### config.mk
export PLATFORM = asap7
export DESIGN_NAME = uart_calc_ctrl
export DESIGN_NICKNAME = d
export VERILOG_FILES = /design/src/rtl/uart_calc_ctrl.sv
export SDC_FILE = /design/constraint.sdc
export NUM_CORES = 1
export LEC_CHECK = 0
export ABC_AREA = 1
export BUFFER_PORTS_ARGS = -buffer_cell BUFx4_ASAP7_75t_R
export CORE_UTILIZATION = 50
export CORNER = BC
export DETAILED_ROUTE_END_ITERATION = 16
export GPL_TIMING_DRIVEN = 0
export PLACE_DENSITY = 0.75
export SYNTH_ARGS = -nofsm -noshare
export SYNTH_HDL_FRONTEND = slang
export SYNTH_SLANG_ARGS = --single-unit
export TNS_END_PERCENT = 10
### constraint.sdc
# times in ps, capacitances in fF
create_clock -name CLK -period 1520 [get_ports CLK]
set_input_delay 152 -clock CLK [delete_from_list [all_inputs] [get_ports CLK]]
set_output_delay 152 -clock CLK [all_outputs]
set_load 2 [all_outputs]
### src/rtl/uart_calc_ctrl.sv
// Calculator command engine between a UART receiver and transmitter.
// Parses "<A><op><B><term>", computes the result and paces the decimal answer out byte by byte.
module uart_calc_ctrl #(
  parameter int CLK_FREQ = 50000000,
  parameter int BAUD     = 9600,
  parameter int TX_GAP   = (CLK_FREQ / BAUD) * 11
) (
  input  logic       CLK,
  input  logic       RST,
  input  logic [7:0] RX_DATA,
  input  logic       RX_VALID,
  output logic       ACK,
  output logic       TX_START,
  output logic [7:0] TX_DATA,
  output logic       BUSY
);

  localparam int GAP_W = $clog2(TX_GAP + 1);

  typedef enum logic [2:0] {
    S_A, S_B, S_FLUSH, S_CALC, S_CONV, S_SEND, S_WAIT
  } state_t;

  typedef enum logic [1:0] {OP_ADD, OP_SUB, OP_MUL} op_t;

  state_t state, next_state;
  op_t    op;

  logic             rx_prev;
  logic             rx_edge, accept;
  logic             is_digit, is_op, is_term, is_space, is_lf;
  logic [15:0]      a_val, b_val, acc_in;
  logic [2:0]       a_cnt, b_cnt, cnt_in;
  logic [16:0]      acc_next;
  logic             digit_ok;
  logic [31:0]      rem, pow;
  logic [3:0]       pow_idx, dcount, wptr;
  logic             started, neg;
  logic             conv_done;
  logic [7:0]       resp [0:12];
  logic [3:0]       resp_len, tx_idx;
  logic [GAP_W-1:0] gap_cnt;
  logic             gap_done, last_byte;

  assign rx_edge  = RX_VALID & ~rx_prev;
  assign accept   = rx_edge && (state == S_A || state == S_B || state == S_FLUSH);
  assign is_digit = (RX_DATA >= 8'h30) && (RX_DATA <= 8'h39);
  assign is_op    = (RX_DATA == 8'h2B) || (RX_DATA == 8'h2D) || (RX_DATA == 8'h2A);
  assign is_term  = (RX_DATA == 8'h3D) || (RX_DATA == 8'h0D);
  assign is_space = (RX_DATA == 8'h20);
  assign is_lf    = (RX_DATA == 8'h0A);

  // With at most four digits already held, acc*10+digit stays below 2^17,
  // so bit 16 alone flags an operand above 65535.
  assign acc_in   = (state == S_A) ? a_val : b_val;
  assign cnt_in   = (state == S_A) ? a_cnt : b_cnt;
  assign acc_next = {1'b0, acc_in} * 17'd10 + {13'd0, RX_DATA[3:0]};
  assign digit_ok = (cnt_in < 3'd5) && !acc_next[16];

  always_comb begin
    pow = 32'd1;
    case (pow_idx)
      4'd0: pow = 32'd1000000000;
      4'd1: pow = 32'd100000000;
      4'd2: pow = 32'd10000000;
      4'd3: pow = 32'd1000000;
      4'd4: pow = 32'd100000;
      4'd5: pow = 32'd10000;
      4'd6: pow = 32'd1000;
      4'd7: pow = 32'd100;
      4'd8: pow = 32'd10;
      default: pow = 32'd1;
    endcase
  end

  assign conv_done = (pow_idx == 4'd9) && (rem < pow);
  assign gap_done  = (gap_cnt == GAP_W'(TX_GAP - 2));
  assign last_byte = (tx_idx == resp_len - 4'd1);
  assign BUSY      = (state == S_CALC) || (state == S_CONV) ||
                     (state == S_SEND) || (state == S_WAIT);

  always_ff @(posedge CLK) begin
    if (RST) state <= S_A;
    else     state <= next_state;
  end

  always_comb begin
    next_state = state;
    case (state)
      S_A: begin
        if (accept && !is_lf && !is_space) begin
          if (is_digit) begin
            if (!digit_ok) next_state = S_FLUSH;
          end else if (is_op && a_cnt != 3'd0) begin
            next_state = S_B;
          end else begin
            next_state = S_FLUSH;
          end
        end
      end
      S_B: begin
        if (accept && !is_lf && !is_space) begin
          if (is_digit) begin
            if (!digit_ok) next_state = S_FLUSH;
          end else if (is_term && b_cnt != 3'd0) begin
            next_state = S_CALC;
          end else begin
            next_state = S_FLUSH;
          end
        end
      end
      S_FLUSH: if (accept && is_term) next_state = S_SEND;
      S_CALC:  next_state = S_CONV;
      S_CONV:  if (conv_done) next_state = S_SEND;
      S_SEND:  next_state = S_WAIT;
      S_WAIT:  if (gap_done) next_state = last_byte ? S_A : S_SEND;
      default: next_state = S_A;
    endcase
  end

  // Datapath: operand capture, arithmetic, decimal conversion and TX pacing.
  always_ff @(posedge CLK) begin
    rx_prev <= RX_VALID;
    if (RST) begin
      ACK      <= 1'b0;
      TX_START <= 1'b0;
      TX_DATA  <= 8'h00;
      a_val    <= 16'd0;
      b_val    <= 16'd0;
      a_cnt    <= 3'd0;
      b_cnt    <= 3'd0;
      op       <= OP_ADD;
      gap_cnt  <= '0;
      tx_idx   <= 4'd0;
      resp_len <= 4'd0;
      rem      <= 32'd0;
      pow_idx  <= 4'd0;
      dcount   <= 4'd0;
      wptr     <= 4'd0;
      started  <= 1'b0;
      neg      <= 1'b0;
    end else begin
      ACK      <= accept;
      TX_START <= 1'b0;
      case (state)
        S_A: begin
          if (accept && is_digit && digit_ok) begin
            a_val <= acc_next[15:0];
            a_cnt <= a_cnt + 3'd1;
          end else if (accept && is_op && a_cnt != 3'd0) begin
            case (RX_DATA)
              8'h2B:   op <= OP_ADD;
              8'h2D:   op <= OP_SUB;
              default: op <= OP_MUL;
            endcase
          end
        end
        S_B: begin
          if (accept && is_digit && digit_ok) begin
            b_val <= acc_next[15:0];
            b_cnt <= b_cnt + 3'd1;
          end
        end
        S_FLUSH: begin
          if (accept && is_term) begin
            resp[0]  <= 8'h45;
            resp[1]  <= 8'h0D;
            resp[2]  <= 8'h0A;
            resp_len <= 4'd3;
            tx_idx   <= 4'd0;
          end
        end
        S_CALC: begin
          neg     <= 1'b0;
          wptr    <= 4'd0;
          pow_idx <= 4'd0;
          dcount  <= 4'd0;
          started <= 1'b0;
          tx_idx  <= 4'd0;
          case (op)
            OP_ADD: rem <= {16'd0, a_val} + {16'd0, b_val};
            OP_MUL: rem <= {16'd0, a_val} * {16'd0, b_val};
            default: begin
              if (a_val >= b_val) begin
                rem <= {16'd0, a_val - b_val};
              end else begin
                rem     <= {16'd0, b_val - a_val};
                neg     <= 1'b1;
                resp[0] <= 8'h2D;
                wptr    <= 4'd1;
              end
            end
          endcase
        end
        // One subtraction of the current power of ten per cycle; when the
        // remainder drops below it, the digit is emitted (unless a leading zero).
        S_CONV: begin
          if (rem >= pow) begin
            rem    <= rem - pow;
            dcount <= dcount + 4'd1;
          end else begin
            if (dcount != 4'd0 || started || pow_idx == 4'd9) begin
              resp[wptr] <= 8'h30 + {4'd0, dcount};
              wptr       <= wptr + 4'd1;
              started    <= 1'b1;
            end
            if (pow_idx == 4'd9) begin
              resp[wptr + 4'd1] <= 8'h0D;
              resp[wptr + 4'd2] <= 8'h0A;
              resp_len          <= wptr + 4'd3;
            end
            dcount  <= 4'd0;
            pow_idx <= pow_idx + 4'd1;
          end
        end
        S_SEND: begin
          TX_START <= 1'b1;
          TX_DATA  <= resp[tx_idx];
          gap_cnt  <= '0;
        end
        S_WAIT: begin
          if (gap_done) begin
            tx_idx <= tx_idx + 4'd1;
            if (last_byte) begin
              a_val <= 16'd0;
              b_val <= 16'd0;
              a_cnt <= 3'd0;
              b_cnt <= 3'd0;
            end
          end else begin
            gap_cnt <= gap_cnt + 1'b1;
          end
        end
        default: ;
      endcase
    end
  end

endmodule

======== Yosys cells after proc, flatten, opt, wreduce, memory -nomap -nowiden ========
Memories as Yosys holds them, arrays and structs flattened. A register that Yosys moved wholly into a read port is not among the register bits.
Cells that the tools add are included.
word-level totals
  ROM bits ................................ 480
  register bits after elaboration ......... 123
  bits in writable memories ............... 91
  memories kept ........................... 2
  bits in latches ......................... 0
  output and inout bits ................... 11
  logic and storage cells ................. 212
operators by class
  muxes and demuxes ....................... 83
  bitwise operators ....................... 4
  add/subtract/negate cells ............... 16
  magnitude comparators ................... 6
  reduce and logical (&&, ||, !) cells .... 51
  divide/modulo/power cells ............... 0
  multipliers ............................. 2
  shift-type cells ........................ 0
  equal/unequal tests ..................... 30
memory list
  name              words  bits a word  rd ports  clocked after Yosys merged registers in  write ports  RTL line  source
  (name not given)  16     30           1         1                                        0            62        case (pow_idx)
  resp              13     7            1         1                                        3            40        logic [7:0] resp [0:12];
operators with widths
  operator                                       count
  case mux 32 bit (2 select lines)               2
  two-way mux 16 bit                             6
  case mux 16 bit (2 select lines)               3
  two-way mux 4 bit                              14
  two-way mux 3 bit                              14
  == test 8 x 6 -> 1 bit, second input constant  5
  >= comparator 32 bit                           1
  less-than comparator 32 bit                    1
  multiplier 16 x 16 -> 32 bit                   1
  two-way mux 32 bit                             1
  case mux 4 bit (2 select lines)                4
  subtractor 16 bit                              2
  subtractor 32 bit                              1
  two-way mux 1 bit                              28
  two-way mux 7 bit                              4
  case mux 3 bit (7 select lines)                1
  OR reduction 7 bit                             3
  adder 16 x 16 -> 17 bit                        1
  adder 17 x 4 -> 17 bit                         1
  adder 16 x 1 -> 16 bit, second input constant  1
  adder 4 x 1 -> 4 bit, second input constant    4
  == test 16 bit, second input constant          1
  == test 8 x 4 -> 1 bit, second input constant  2
  >= comparator 16 bit                           1
  37 further kinds                               90

======== Longest topological paths before layout ========
Gate-level depths: netlist (run 1).
  depth after elaboration ................. 11
  mapped depth ............................ 31
  depth with buffers taken out ............ 29

======== Worst setup path after synthesis (run 1) ========
OpenSTA, ideal clock, no wires.
  path kind ............................... flip-flop to flip-flop
  from .................................... register a_val[1]
  to ...................................... register rem[30]
  period minus slack after synthesis ...... 695.7 ps
  arrival time ............................ 680.6 ps
  buffers on the path ..................... 2
  path slack .............................. 824.3 ps
  library setup time ...................... 15.0 ps
  stages on the path, launching flop included .. 30
  cells stage by stage .................... DFFHQNx1 -> BUFx2 -> BUFx2 -> NOR2x1 -> FAx1 -> INVx1 -> FAx1 -> NOR2x1 -> FAx1 -> INVx1 -> XOR2x2 -> FAx1 -> XOR2x2 -> AND2x2 -> AOI21x1 -> INVx1 -> FAx1 -> OAI21x1 -> AO21x1 -> AO21x1 -> AO21x1 -> AO22x1 -> AO21x1 -> NAND2x1 -> OAI21x1 -> AO21x1 -> AOI21x1 -> AND2x2 -> OA21x2 -> OA21x2
on the way
  longest elaborated chain between the ends .. 3
RTL lines
  element                           RTL line  source
  start, declared                   32        logic [15:0] a_val, b_val, acc_in;
  start signal, assigned            148       a_val <= acc_next[15:0];
  multiplier 16 x 16 -> 32 bit      182       OP_MUL: rem <= {16'd0, a_val} * {16'd0, b_val};
  case mux 32 bit (2 select lines)  180       case (op)
  case mux 32 bit (2 select lines)  145       case (state)
  end signal, assigned              181       OP_ADD: rem <= {16'd0, a_val} + {16'd0, b_val};
  end signal, assigned              182
  end signal, assigned              185       rem <= {16'd0, a_val - b_val};
  end, declared                     36        logic [31:0] rem, pow;
Every way passes these cells.
A chain may end at the register's enable or synchronous reset.

======== Final worst setup path (run 1) ========
Same ends and word-level chain as after synthesis.

==> impl_table.tex, run 1 <==
\begin{tabular}{lr}
\hline
Metric & Value \\
\hline
\multicolumn{2}{l}{\textbf{Pwr}} \\
Net switching power & 0.379 mW \\
Worst ir drop on vdd & about 2 mV \\
Static power due to leakage & 284 nW \\
Gate power share & between 50\% and 60\% \\
Design internal power & 0.549 mW \\
Switching portion of total power & between 40\% and 50\% \\
Sequential fraction of design power & 27.3\% \\
Final total power & 0.928 mW \\
Portion of total power attributed to the clock network & 19.0\% \\
Power per unit of standard cell area & 2390 nW/um\^{}2 \\
\multicolumn{2}{l}{\textbf{Clocking}} \\
Post-CTS Setup Repair Bufs & 0 \\
Total number of H-tree levels & 1 \\
Number of gates given a new drive strength after cts & 0 \\
Hold buffer count at CTS & 0 \\
Number of buffers on the longest clock path & 3 \\
Number of CTS-inserted buffers & 14 \\
TritonCTS clock tree & done \\
Clock edge transition at the registers on the reported setup and hold paths & 14 ps \\
Clock root buffer & BUFx8 \\
Clock sinks & 227 \\
Clock network latency to the later pin of the worst-skew pair & 67 ps \\
\multicolumn{2}{l}{\textbf{Critical path}} \\
Buffer and inverter count on the worst path & 5 \\
Slowest Stage Delay on Critical Path & roughly 77 ps \\
Top fanout value on the critical path & 10 \\
Required time at the worst-slack endpoint & 1573 ps \\
Path depth of the worst reg2reg path & 29 \\
Sort of element at the end of the critical path & flip-flop \\
Master of the slowest instance on the critical path & FAx1 \\
CP delay by family, top & adder cells \\
Start point of the critical path & a\_val[1]\$\_SDFFE\_PP0P\_ \\
Startpoint kind of the worst setup timing path & flip-flop \\
Endpoint arrival time on the critical path & 815 ps \\
Worst setup path category & flip-flop to flip-flop \\
Critical path depth & 29 \\
Startpoint of the worst register-to-register path & a\_val[1]\$\_SDFFE\_PP0P\_ \\
\multicolumn{2}{l}{\textbf{Route}} \\
Routed wirelength normalized by instance count & 2.37 um \\
Routed wire length & between 8000 and 9000 um \\
WL M2 & between 3000 and 4000 um \\
Post-DRT Antenna Nets & 0 \\
Total M3 wirelength after detailed routing & about 4400 um \\
WL M4 & 1060 um \\
Vias/cell & 7.43 \\
TritonRoute pass-1 iters & 4 \\
Count of routing violations after the opening detailed-route iteration & 564 \\
DRC Markers & 0 \\
Vias post-DR & about 27,000 \\
\multicolumn{2}{l}{\textbf{GRT}} \\
Total gr overflow & 0 \\
Most used routing layer in global routing & M2 \\
Largest net degree at the start of global routing & 26 \\
M2 Track Usage GR & between 30\% and 40\% \\
M3 track demand over resource in global routing & 25.3\% \\
M4 GRT Util & 1.82\% \\
Total global routing track utilization & between 10\% and 20\% \\
Number of global-route vias before repair & 24,500 \\
Wire length of the first global-routing pass & 13,300 um \\
\multicolumn{2}{l}{\textbf{Synthesis}} \\
Total standard cell area after synthesis & about 370 sq um \\
FFs w/ async S/R, synth & 0\% \\
Post-synthesis net count & 3,581 \\
Cells after synthesis & 3,377 \\
Ys flop type & DFFHQNx1 \\
Count of distinct cell types in the synthesized netlist & 44 \\
Flops \& latches, synth & 227 \\
Count of yosys warnings during synthesis & 1 \\
Share of the yosys chip area belonging to registers & between 15 and 20\% \\
Syn avg cell area & around 0.11 sq um \\
\multicolumn{2}{l}{\textbf{Hold path}} \\
Hold Crit Start & resp[10][3]\$\_SDFFE\_PP1P\_ \\
Cell depth of the worst min-delay path & 1 \\
HP Class & flip-flop to flip-flop \\
\multicolumn{2}{l}{\textbf{STA}} \\
Final period util & 50.1\% \\
Setup Skew & approximately 8.6 ps \\
Peak clock frequency supported by timing & 1310 MHz \\
\# setup viols final & 0 \\
Slew @ Worst Pin & $\sim$120 ps \\
Shortest period the worst path allows & 762 ps \\
Relative slew margins & 63.1\% \\
Setup repair after global routing missed its margin & false \\
Number of pins exceeding their max-slew limit in the final report & 0 \\
Final-report hold violation count & 0 \\
Total Negative Setup Slacks & 0 ps \\
\multicolumn{2}{l}{\textbf{Cells and area}} \\
Fin area & 388 sq um \\
Area of all sequential standard cells & between 60 and 70 sq um \\
Filler cell count & around 4,000 \\
Signed area change from the synthesized netlist to the final layout & 3.97\% \\
Ratio of cells with drive above 1 in the final layout & about a quarter \\
Final nets & 3,617 \\
Diodes inserted & 0 \\
Multi-input gate area & 267 sq um \\
\multicolumn{2}{l}{\textbf{Floorplan}} \\
Die Area & 859 sq um \\
Initial cell density of the core & 50.7\% \\
Site row count & 100 \\
Overall die width & between 20 and 30 um \\
Die span in y & $\sim$29 um \\
Boundary Pins & 22 \\
Area of the placeable core & 736 sq um \\
\multicolumn{2}{l}{\textbf{Place}} \\
Quantity of I/O buffers inserted on ports & 20 \\
Placer congestion estimate & 0.636 \\
HPWL after DPL & 7150 um \\
Dpl cell area & 382 sq um \\
\multicolumn{2}{l}{\textbf{Flow run}} \\
Max-capacitance violation count & 0 \\
\multicolumn{2}{l}{\textbf{Outcome}} \\
Outcome & finished clean \\
\hline
\end{tabular}
stage by stage:
| step | util, % | setup WS [ps] | hold WS [ps] | instances |
|---|---|---|---|---|
| final | 52.7 | 758 | 35.3 | 3671 |
| after global routing | 52.7 | 733 | 36.7 | 3671 |
| after CTS | 52.7 | 764 | 35.7 | 3671 |
| after detailed placement | 51.9 | 766 | 35.5 | 3648 |
| after global placement | 51.9 | 766 | 35.1 | 3648 |
| after floorplan | - | 824 | 33.8 | 3377 |
area by class of cell:
cell class,count,share of cell area (%)
inverter,652,7.38
tap,251,1.89
sequential,227,17.1
tie,1,0.0113
buffer,139,2.82
multi-input combinational,2358,68.9
clock buffer,18,1.24
clock inverter,5,0.169
timing repair buffer,20,0.526
registers in the layout, summed over array words and instances (netlist names), 7 cells and up:
register  flops
resp         82
gap_cnt      16
rem          32
b_val        16
pow          23
TX_DATA       7
a_val        16
cell families after synthesis:
logic type | Yosys count | synth area share, %
simple gates | 1104 | 27.1
fa+ha+maj | 202 | 10.9
compound gates | 838 | 24.5
flops | 227 | 17.7
xor+xnor | 214 | 9.20
buf+inv | 791 | 10.6
other cells | 1 | 0.0117
worst paths after layout:
| kind | endpoint | slack, ps |
|---|---|---|
| worst max register to register | rem[30]$_SDFFE_PP0P_ | 758 |
| worst min register to register | resp[10][3]$_SDFFE_PP1P_ | 35 |
| worst min-delay path | resp[10][3]$_SDFFE_PP1P_ | 35 |
| worst max-delay path | rem[30]$_SDFFE_PP0P_ | 758 |
Yosys cell counts (all sizes together), types with 16 or more instances:
| cell type | number | area share [%] |
|---|---|---|
| AND2 | 220 | 5.2 |
| AND3 | 89 | 2.1 |
| AO21 | 240 | 5.6 |
| AO22 | 16 | 0.56 |
| AO221 | 16 | 0.63 |
| AO32 | 28 | 0.88 |
| AOI21 | 159 | 5.0 |
| BUF | 139 | 2.9 |
| DFFHQN | 227 | 18 |
| FA | 193 | 11 |
| INV | 652 | 7.7 |
| NAND2 | 237 | 5.6 |
| NAND3 | 20 | 0.97 |
| NOR2 | 511 | 12 |
| OA21 | 142 | 3.9 |
| OA211 | 37 | 1.2 |
| OAI21 | 157 | 4.9 |
| XNOR2 | 50 | 2.1 |
| XOR2 | 164 | 7.1 |
layer usage:
layer  vias to the layer above  part of all wire [%]
M5                           2                   1.3
M1                       10200                     -
M6                           2                 0.034
M2                       15200                    36
M7                           -                 0.046
M3                        1744                    50
M4                          82                    12
placed cells by master, fill, tap and decap left out, drive strengths merged:
master   count
AND2       220
AND3        89
AND4         3
AND5         3
AO21       240
AO22        16
AO221       16
AO32        28
AOI21      159
AOI211       9
AOI22        9
AOI221       7
BUF        177
CKINVDC      1
DFFHQN     227
FA         193
INV        656
MAJ          9
NAND2      237
NAND3       20
NOR2       511
NOR3         6
OA21       142
OA211       37
OA22         7
OAI21      157
OAI22       11
OR2          8
OR3          1
OR4          6
TIELO        1
XNOR2       50
XOR2       164
power groups by stage:
stage	clock (mW)	sequential (mW)	combinational [mW]
2_1_floorplan	0	0.260	0.446
3_3_place_gp	0	0.261	0.493
3_5_place_dp	0	0.261	0.495
4_1_cts	0.176	0.254	0.496
5_1_grt	0.182	0.254	0.518
6_report	0.176	0.253	0.499
Note: power is estimated with default switching activity, not from simulation.
==> run 2, diff against run 1 <==
ABC_AREA = 0   (was 1)
clock period = 795 ps   (was 1520 ps; I/O delays follow)
==> impl_table.tex, run 2 <==
\begin{tabular}{lr}
\hline
Metric & Value \\
\hline
\multicolumn{2}{l}{\textbf{Synthesis}} \\
Ys flop type & DFFHQNx1 \\
Cell types with the largest area share after synthesis & DFFHQNx1 (17\%), FAx1 (10\%), NOR2x1 (7.5\%), XNOR2x2 (7.4\%), INVx1 (5.4\%) \\
Largest area contributor in the synthesized netlist & DFFHQNx1 \\
Count of distinct cell types in the synthesized netlist & 50 \\
Total standard cell area after synthesis & 381 sq um \\
Flops \& latches, synth & 227 \\
Share of the yosys chip area belonging to registers & 17.4\% \\
Cells after synthesis & around 3,300 \\
Commonest cells post-synth & INVx1 (471), NOR2x1 (326), DFFHQNx1 (227), FAx1 (193), BUFx2 (186) \\
Area share of the largest cell type after synthesis & between 10\% and 20\% \\
Post-synthesis net count & 3,500 \\
FFs w/ async S/R, synth & 0\% \\
Count of yosys warnings during synthesis & 1 \\
Most numerous cell in the Yosys netlist & INVx1 \\
Syn avg cell area & 0.116 sq um \\
\multicolumn{2}{l}{\textbf{Place}} \\
Quantity of I/O buffers inserted on ports & 19 \\
Placer congestion estimate & roughly 0.65 \\
HPWL after DPL & 7460 um \\
Dpl cell area & 390 sq um \\
\multicolumn{2}{l}{\textbf{Pwr}} \\
Worst ir drop on vdd & slightly below 4 mV \\
Static power due to leakage & 301 nW \\
Power per unit of standard cell area & roughly 4500 nW/um\^{}2 \\
\multicolumn{2}{l}{\textbf{Cells and area}} \\
Register ranked first by flip-flop count & resp \\
Fin area & 397 sq um \\
Most common cell after layout, fill and taps aside & INVx1 \\
Ratio of cells with drive above 1 in the final layout & 36.3\% \\
Commonest cells after routing, fill and taps aside & INVx1 (471), NOR2x1 (326), DFFHQNx1 (227) \\
Multi-input gate area & roughly 280 sq um \\
Filler cell count & about 4,000 \\
Area of all sequential standard cells & roughly 66 sq um \\
Number of flip-flops in the largest register & 82 \\
Diodes inserted & 0 \\
Utilization of the core after routing & 52.8\% \\
Signed area change from the synthesized netlist to the final layout & 4.05\% \\
Final nets & 3,538 \\
\multicolumn{2}{l}{\textbf{Route}} \\
Routed wirelength normalized by instance count & around 2.6 um \\
Vias/cell & 8.10 \\
Vias post-DR & 29,100 \\
DRC Markers & 0 \\
TritonRoute pass-1 iters & 4 \\
Post-DRT Antenna Nets & 0 \\
Routed wire length & 9420 um \\
Count of routing violations after the opening detailed-route iteration & slightly below 600 \\
\multicolumn{2}{l}{\textbf{STA}} \\
Setup repair after global routing missed its margin & false \\
Total Negative Setup Slacks & 0 ps \\
Slew @ Worst Pin & 103 ps \\
Shortest period the worst path allows & 773 ps \\
Number of pins exceeding their max-slew limit in the final report & 0 \\
Relative slew margins & between 60\% and 70\% \\
Final-report hold violation count & 0 \\
\# setup viols final & 0 \\
Final period util & 97.2\% \\
Setup Skew & 7.39 ps \\
Peak clock frequency supported by timing & 1290 MHz \\
\multicolumn{2}{l}{\textbf{Critical path}} \\
Top fanout value on the critical path & 10 \\
Endpoint arrival time on the critical path & 829 ps \\
Master of the slowest instance on the critical path & DFFHQNx1 \\
Startpoint kind of the worst setup timing path & flip-flop \\
Most frequent CP cell & FAx1 \\
Worst setup path category & flip-flop to flip-flop \\
Required time at the worst-slack endpoint & between 800 and 900 ps \\
Slowest Stage Delay on Critical Path & 50 ps \\
Sort of element at the end of the critical path & flip-flop \\
\multicolumn{2}{l}{\textbf{Floorplan}} \\
Boundary Pins & 22 \\
Die Area & 877 sq um \\
Overall die width & $\sim$30 um \\
Die span in y & 29.6 um \\
Area of the placeable core & 751 sq um \\
Initial cell density of the core & about half \\
Site row count & $\sim$100 \\
\multicolumn{2}{l}{\textbf{Clocking}} \\
Clock edge transition at the registers on the reported setup and hold paths & 16 ps \\
TritonCTS clock tree & done \\
Number of CTS-inserted buffers & 14 \\
Number of buffers on the longest clock path & 3 \\
Clock network latency to the later pin of the worst-skew pair & 67 ps \\
Total number of H-tree levels & 1 \\
Clock sinks & 227 \\
Hold buffer count at CTS & 0 \\
Clock root buffer & BUFx8 \\
\multicolumn{2}{l}{\textbf{Hold path}} \\
HP Class & input pin to flip-flop \\
\multicolumn{2}{l}{\textbf{GRT}} \\
Number of global-route vias before repair & between 20,000 and 30,000 \\
Total gr overflow & 0 \\
Total global routing track utilization & 12.8\% \\
Wire length of the first global-routing pass & roughly 14,000 um \\
Largest net degree at the start of global routing & 26 \\
\multicolumn{2}{l}{\textbf{Flow run}} \\
Max-capacitance violation count & 0 \\
\multicolumn{2}{l}{\textbf{Outcome}} \\
Outcome & finished clean \\
\hline
\end{tabular}
## run 2: changes by cell type after synthesis, moves of 72 or more
cell and delta:
AOI21x1 -106, INVx1 -175, NOR2x1 -164, NAND2x1 -77
XOR2x2 -72, OAI21x1 -111, OR2x2 +109, MAJx2 +82
XNOR2x2 +125, OR3x1 +140
## run 2: layer usage
layer  routed length, um  vias to the layer above  part of all wire [%]  track usage, %
M2                  3250                    16300                    34            30.1
M6                     3                        0                 0.032               0
M4                  1140                      141                    12            2.17
M5                   177                        4                   1.9            1.62
M7                     0                        -                     0               0
M3                  4850                     2086                    51            27.9
M1                     -                    10500                     -               -
## run 2: what timing repair did
item / in CTS / in global routing
pin swaps: 1 / 5
setup buffers: 2 / 2
endpoints found under the setup margin: 1 / 1
resized for setup: 0 / 1
## run 2: path summary, 6_finish.rpt
path                              start  cells past startpoint                    end  slack, ps
hold / removal                 RX_VALID                      1        rx_prev$_DFF_P_         20
setup reg to reg  a_val[0]$_SDFFE_PP0P_                     30   rem[30]$_SDFFE_PP0P_         22
hold reg to reg   b_cnt[2]$_SDFFE_PP0P_                      1  b_cnt[2]$_SDFFE_PP0P_         37
setup / recovery  a_val[0]$_SDFFE_PP0P_                     30   rem[30]$_SDFFE_PP0P_         22
## run 2: stage by stage
stage	setup WS (ps)	power (mW)	std cells	hold slack [ps]
detailed placement	-11.3	1.45	3568	37.0
CTS	15.5	1.80	3594	15.9
finish	21.9	1.80	3595	19.8
global placement	-6.35	1.45	3568	36.8
floorplan	51.8	1.35	3296	35.7
global route	3.28	1.84	3595	15.2
## run 2: cell type report
cell class,count,share of cell area [%]
Sequential cell,227,16.7
Inverter,473,5.22
Timing Repair Buffer,23,0.577
Multi-Input combinational cell,2392,70.3
Tap cell,253,1.86
Clock inverter,2,0.107
Buffer,202,3.87
Clock buffer,22,1.37
Tie cell,1,0.0110
## run 2: kinds of logic (layout without fill, tap and decap cells)
kind of cell | after synthesis | after routing | synth area share, %
compound gates | 678 | 678 | 20.8
flops | 227 | 227 | 17.4
fa+ha+maj | 284 | 284 | 13.5
buf+inv | 676 | 722 | 9.48
other cells | 1 | 1 | 0.0115
simple gates | 1163 | 1163 | 27.6
xor+xnor | 267 | 267 | 11.2
## run 2: worst max-delay path: cells and delay by family (launching register included)
kind	cells	cell delay, ps
DFF	1	50
and+or+nand+nor	6	110
adders and majority gates	8	254
buffers and inverters	6	144
xor gates and xnor gates	2	55
AOI/OAI and AO/OA	8	139
## run 2: power breakdown
part	internal, mW	total, mW	switching (mW)
clock network	0.189	0.354	0.165
registers	0.446	0.458	0.0115
logic	0.484	0.989	0.505
total	1.12	1.80	0.681
==> run 3, diff against run 2 <==
SETUP_SLACK_MARGIN = 50.0   (was not set)
==> impl_table.tex, run 3 (synthesis results as in run 2) <==
\begin{tabular}{lr}
\hline
Metric & Value \\
\hline
\multicolumn{2}{l}{\textbf{Floorplan}} \\
Overall die width & 29.6 um \\
Die span in y & 29.6 um \\
Initial cell density of the core & 50.7\% \\
Boundary Pins & 22 \\
Area of the placeable core & 751 sq um \\
Die Area & approximately 880 sq um \\
Site row count & 101 \\
\multicolumn{2}{l}{\textbf{STA}} \\
Fin Hold WS & 18.8 ps \\
Slew @ Worst Pin & 95.3 ps \\
Setup repair after global routing missed its margin & false \\
Number of pins exceeding their max-slew limit in the final report & 0 \\
Peak clock frequency supported by timing & roughly 1400 MHz \\
Final-report hold violation count & 0 \\
Setup Skew & approximately 7.3 ps \\
Final period util & 92.0\% \\
Shortest period the worst path allows & 731 ps \\
Relative slew margins & 70.2\% \\
\# setup viols final & 0 \\
\multicolumn{2}{l}{\textbf{Critical path}} \\
Most frequent CP cell & FAx1 \\
Path depth of the worst reg2reg path & 30 \\
Startpoint kind of the worst setup timing path & flip-flop \\
Start point of the critical path & a\_val[6]\$\_SDFFE\_PP0P\_ \\
Buffer and inverter count on the worst path & 6 \\
Worst setup path category & flip-flop to flip-flop \\
Top fanout value on the critical path & 10 \\
Required time at the worst-slack endpoint & around 850 ps \\
Slowest Stage Delay on Critical Path & 48 ps \\
Sort of element at the end of the critical path & flip-flop \\
Endpoint arrival time on the critical path & 787 ps \\
Master of the slowest instance on the critical path & FAx1 \\
Startpoint of the worst register-to-register path & a\_val[6]\$\_SDFFE\_PP0P\_ \\
Critical path depth & 30 \\
CP delay by family, top & adder cells \\
\multicolumn{2}{l}{\textbf{Pwr}} \\
Worst ir drop on vdd & between 3 and 4 mV \\
Power per unit of standard cell area & roughly 4500 nW/um\^{}2 \\
Static power due to leakage & 307 nW \\
Final total power & 1.81 mW \\
\multicolumn{2}{l}{\textbf{GRT}} \\
Number of global-route vias before repair & 25,900 \\
Total global routing track utilization & about an eighth \\
Wire length of the first global-routing pass & 14,200 um \\
Total gr overflow & 0 \\
Largest net degree at the start of global routing & 26 \\
\multicolumn{2}{l}{\textbf{Cells and area}} \\
Signed area change from the synthesized netlist to the final layout & 4.88\% \\
Final nets & 3,563 \\
Ratio of cells with drive above 1 in the final layout & 36.8\% \\
Fin area & between 300 and 400 sq um \\
Most common cell after layout, fill and taps aside & INVx1 \\
Number of flip-flops in the largest register & 82 \\
Commonest cells after routing, fill and taps aside & INVx1 (471), NOR2x1 (326), DFFHQNx1 (225) \\
Diodes inserted & 0 \\
Register ranked first by flip-flop count & resp \\
Utilization of the core after routing & between 50 and 60\% \\
\multicolumn{2}{l}{\textbf{Place}} \\
Placer congestion estimate & approximately 0.65 \\
Quantity of I/O buffers inserted on ports & 19 \\
Dpl cell area & between 300 and 400 sq um \\
HPWL after DPL & 7460 um \\
\multicolumn{2}{l}{\textbf{Clocking}} \\
Number of buffers on the longest clock path & 3 \\
Hold buffer count at CTS & 0 \\
Clock sinks & 227 \\
TritonCTS clock tree & done \\
Clock root buffer & BUFx8 \\
Total number of H-tree levels & 1 \\
Clock network latency to the later pin of the worst-skew pair & between 60 and 70 ps \\
Number of CTS-inserted buffers & 14 \\
Clock edge transition at the registers on the reported setup and hold paths & 15 ps \\
\multicolumn{2}{l}{\textbf{Route}} \\
TritonRoute pass-1 iters & 6 \\
Vias/cell & approximately 8.1 \\
Vias post-DR & between 20,000 and 30,000 \\
Routed wire length & about 9500 um \\
Count of routing violations after the opening detailed-route iteration & around 570 \\
DRC Markers & 0 \\
Routed wirelength normalized by instance count & between 2 and 3 um \\
Post-DRT Antenna Nets & 0 \\
\multicolumn{2}{l}{\textbf{Flow run}} \\
Max-capacitance violation count & 0 \\
\multicolumn{2}{l}{\textbf{Outcome}} \\
Outcome & finished clean \\
\multicolumn{2}{l}{\textbf{Hold path}} \\
Hold Crit Start & RX\_VALID \\
HP Class & input pin to flip-flop \\
Cell depth of the worst min-delay path & 1 \\
\hline
\end{tabular}
-- run 3: worst register-to-register path: cells and delay by family, from the launching register on --
family          cells  stage delay, ps
simple gates        5              73
xor+xnor            4             112
buf+inv             6             142
fa+ha+maj           7             213
flops               1              36
compound gates      8             146
-- run 3: final timing paths --
path                            slack, ps               endpoint
worst max-delay path                   64   rem[30]$_SDFFE_PP0P_
worst min-delay path                   19        rx_prev$_DFF_P_
worst max register to register         64   rem[30]$_SDFFE_PP0P_
worst min register to register         37  b_cnt[2]$_SDFFE_PP0P_
-- run 3: power breakdown --
group          switching [mW]  internal, mW
Clock                   0.165         0.189
Combinational           0.506         0.488
Sequential             0.0113         0.447
Total                   0.683          1.12
-- run 3: timing repair --
| item | in CTS | in global routing |
|---|---|---|
| setup buffers | 9 | 19 |
| pin swaps | 7 | 15 |
| setup endpoints to repair | 6 | 3 |
| resized for setup | 18 | 28 |
-- run 3: per-layer routing --
metal  part of all wire, %  routed length, um  GRT usage [%]  up-vias
M1                       -                  -              -    10600
M2                      34               3250           30.1    16400
M3                      52               4870           27.9     2084
M4                      12               1160           2.17      135
M5                     1.8                167           1.62        4
M6                   0.021                  2              0        0
M7                       0                  0              0        -
-- run 3: cell type report --
| cell class | instances | area [sq um] |
|---|---|---|
| multi-input cells | 2392 | 279 |
| plain buffers | 203 | 16.4 |
| fillers | 3963 | 351 |
| repair buffers | 47 | 4.39 |
| flip-flops and latches | 227 | 66.2 |
| clock inverters | 2 | 0.423 |
| clock buffers | 22 | 5.42 |
| inverters | 473 | 20.7 |
| tie cells | 1 | 0.0437 |
| well taps | 253 | 7.38 |
-- run 3: through the flow --
step                TNS, ps  std cells  worst slack, ps
floorplan                 0       3296             51.8
global placement      -6.35       3568            -6.35
detailed placement    -11.3       3568            -11.3
CTS                       0       3601             50.4
global route              0       3620             45.4
finish                    0       3620             63.6
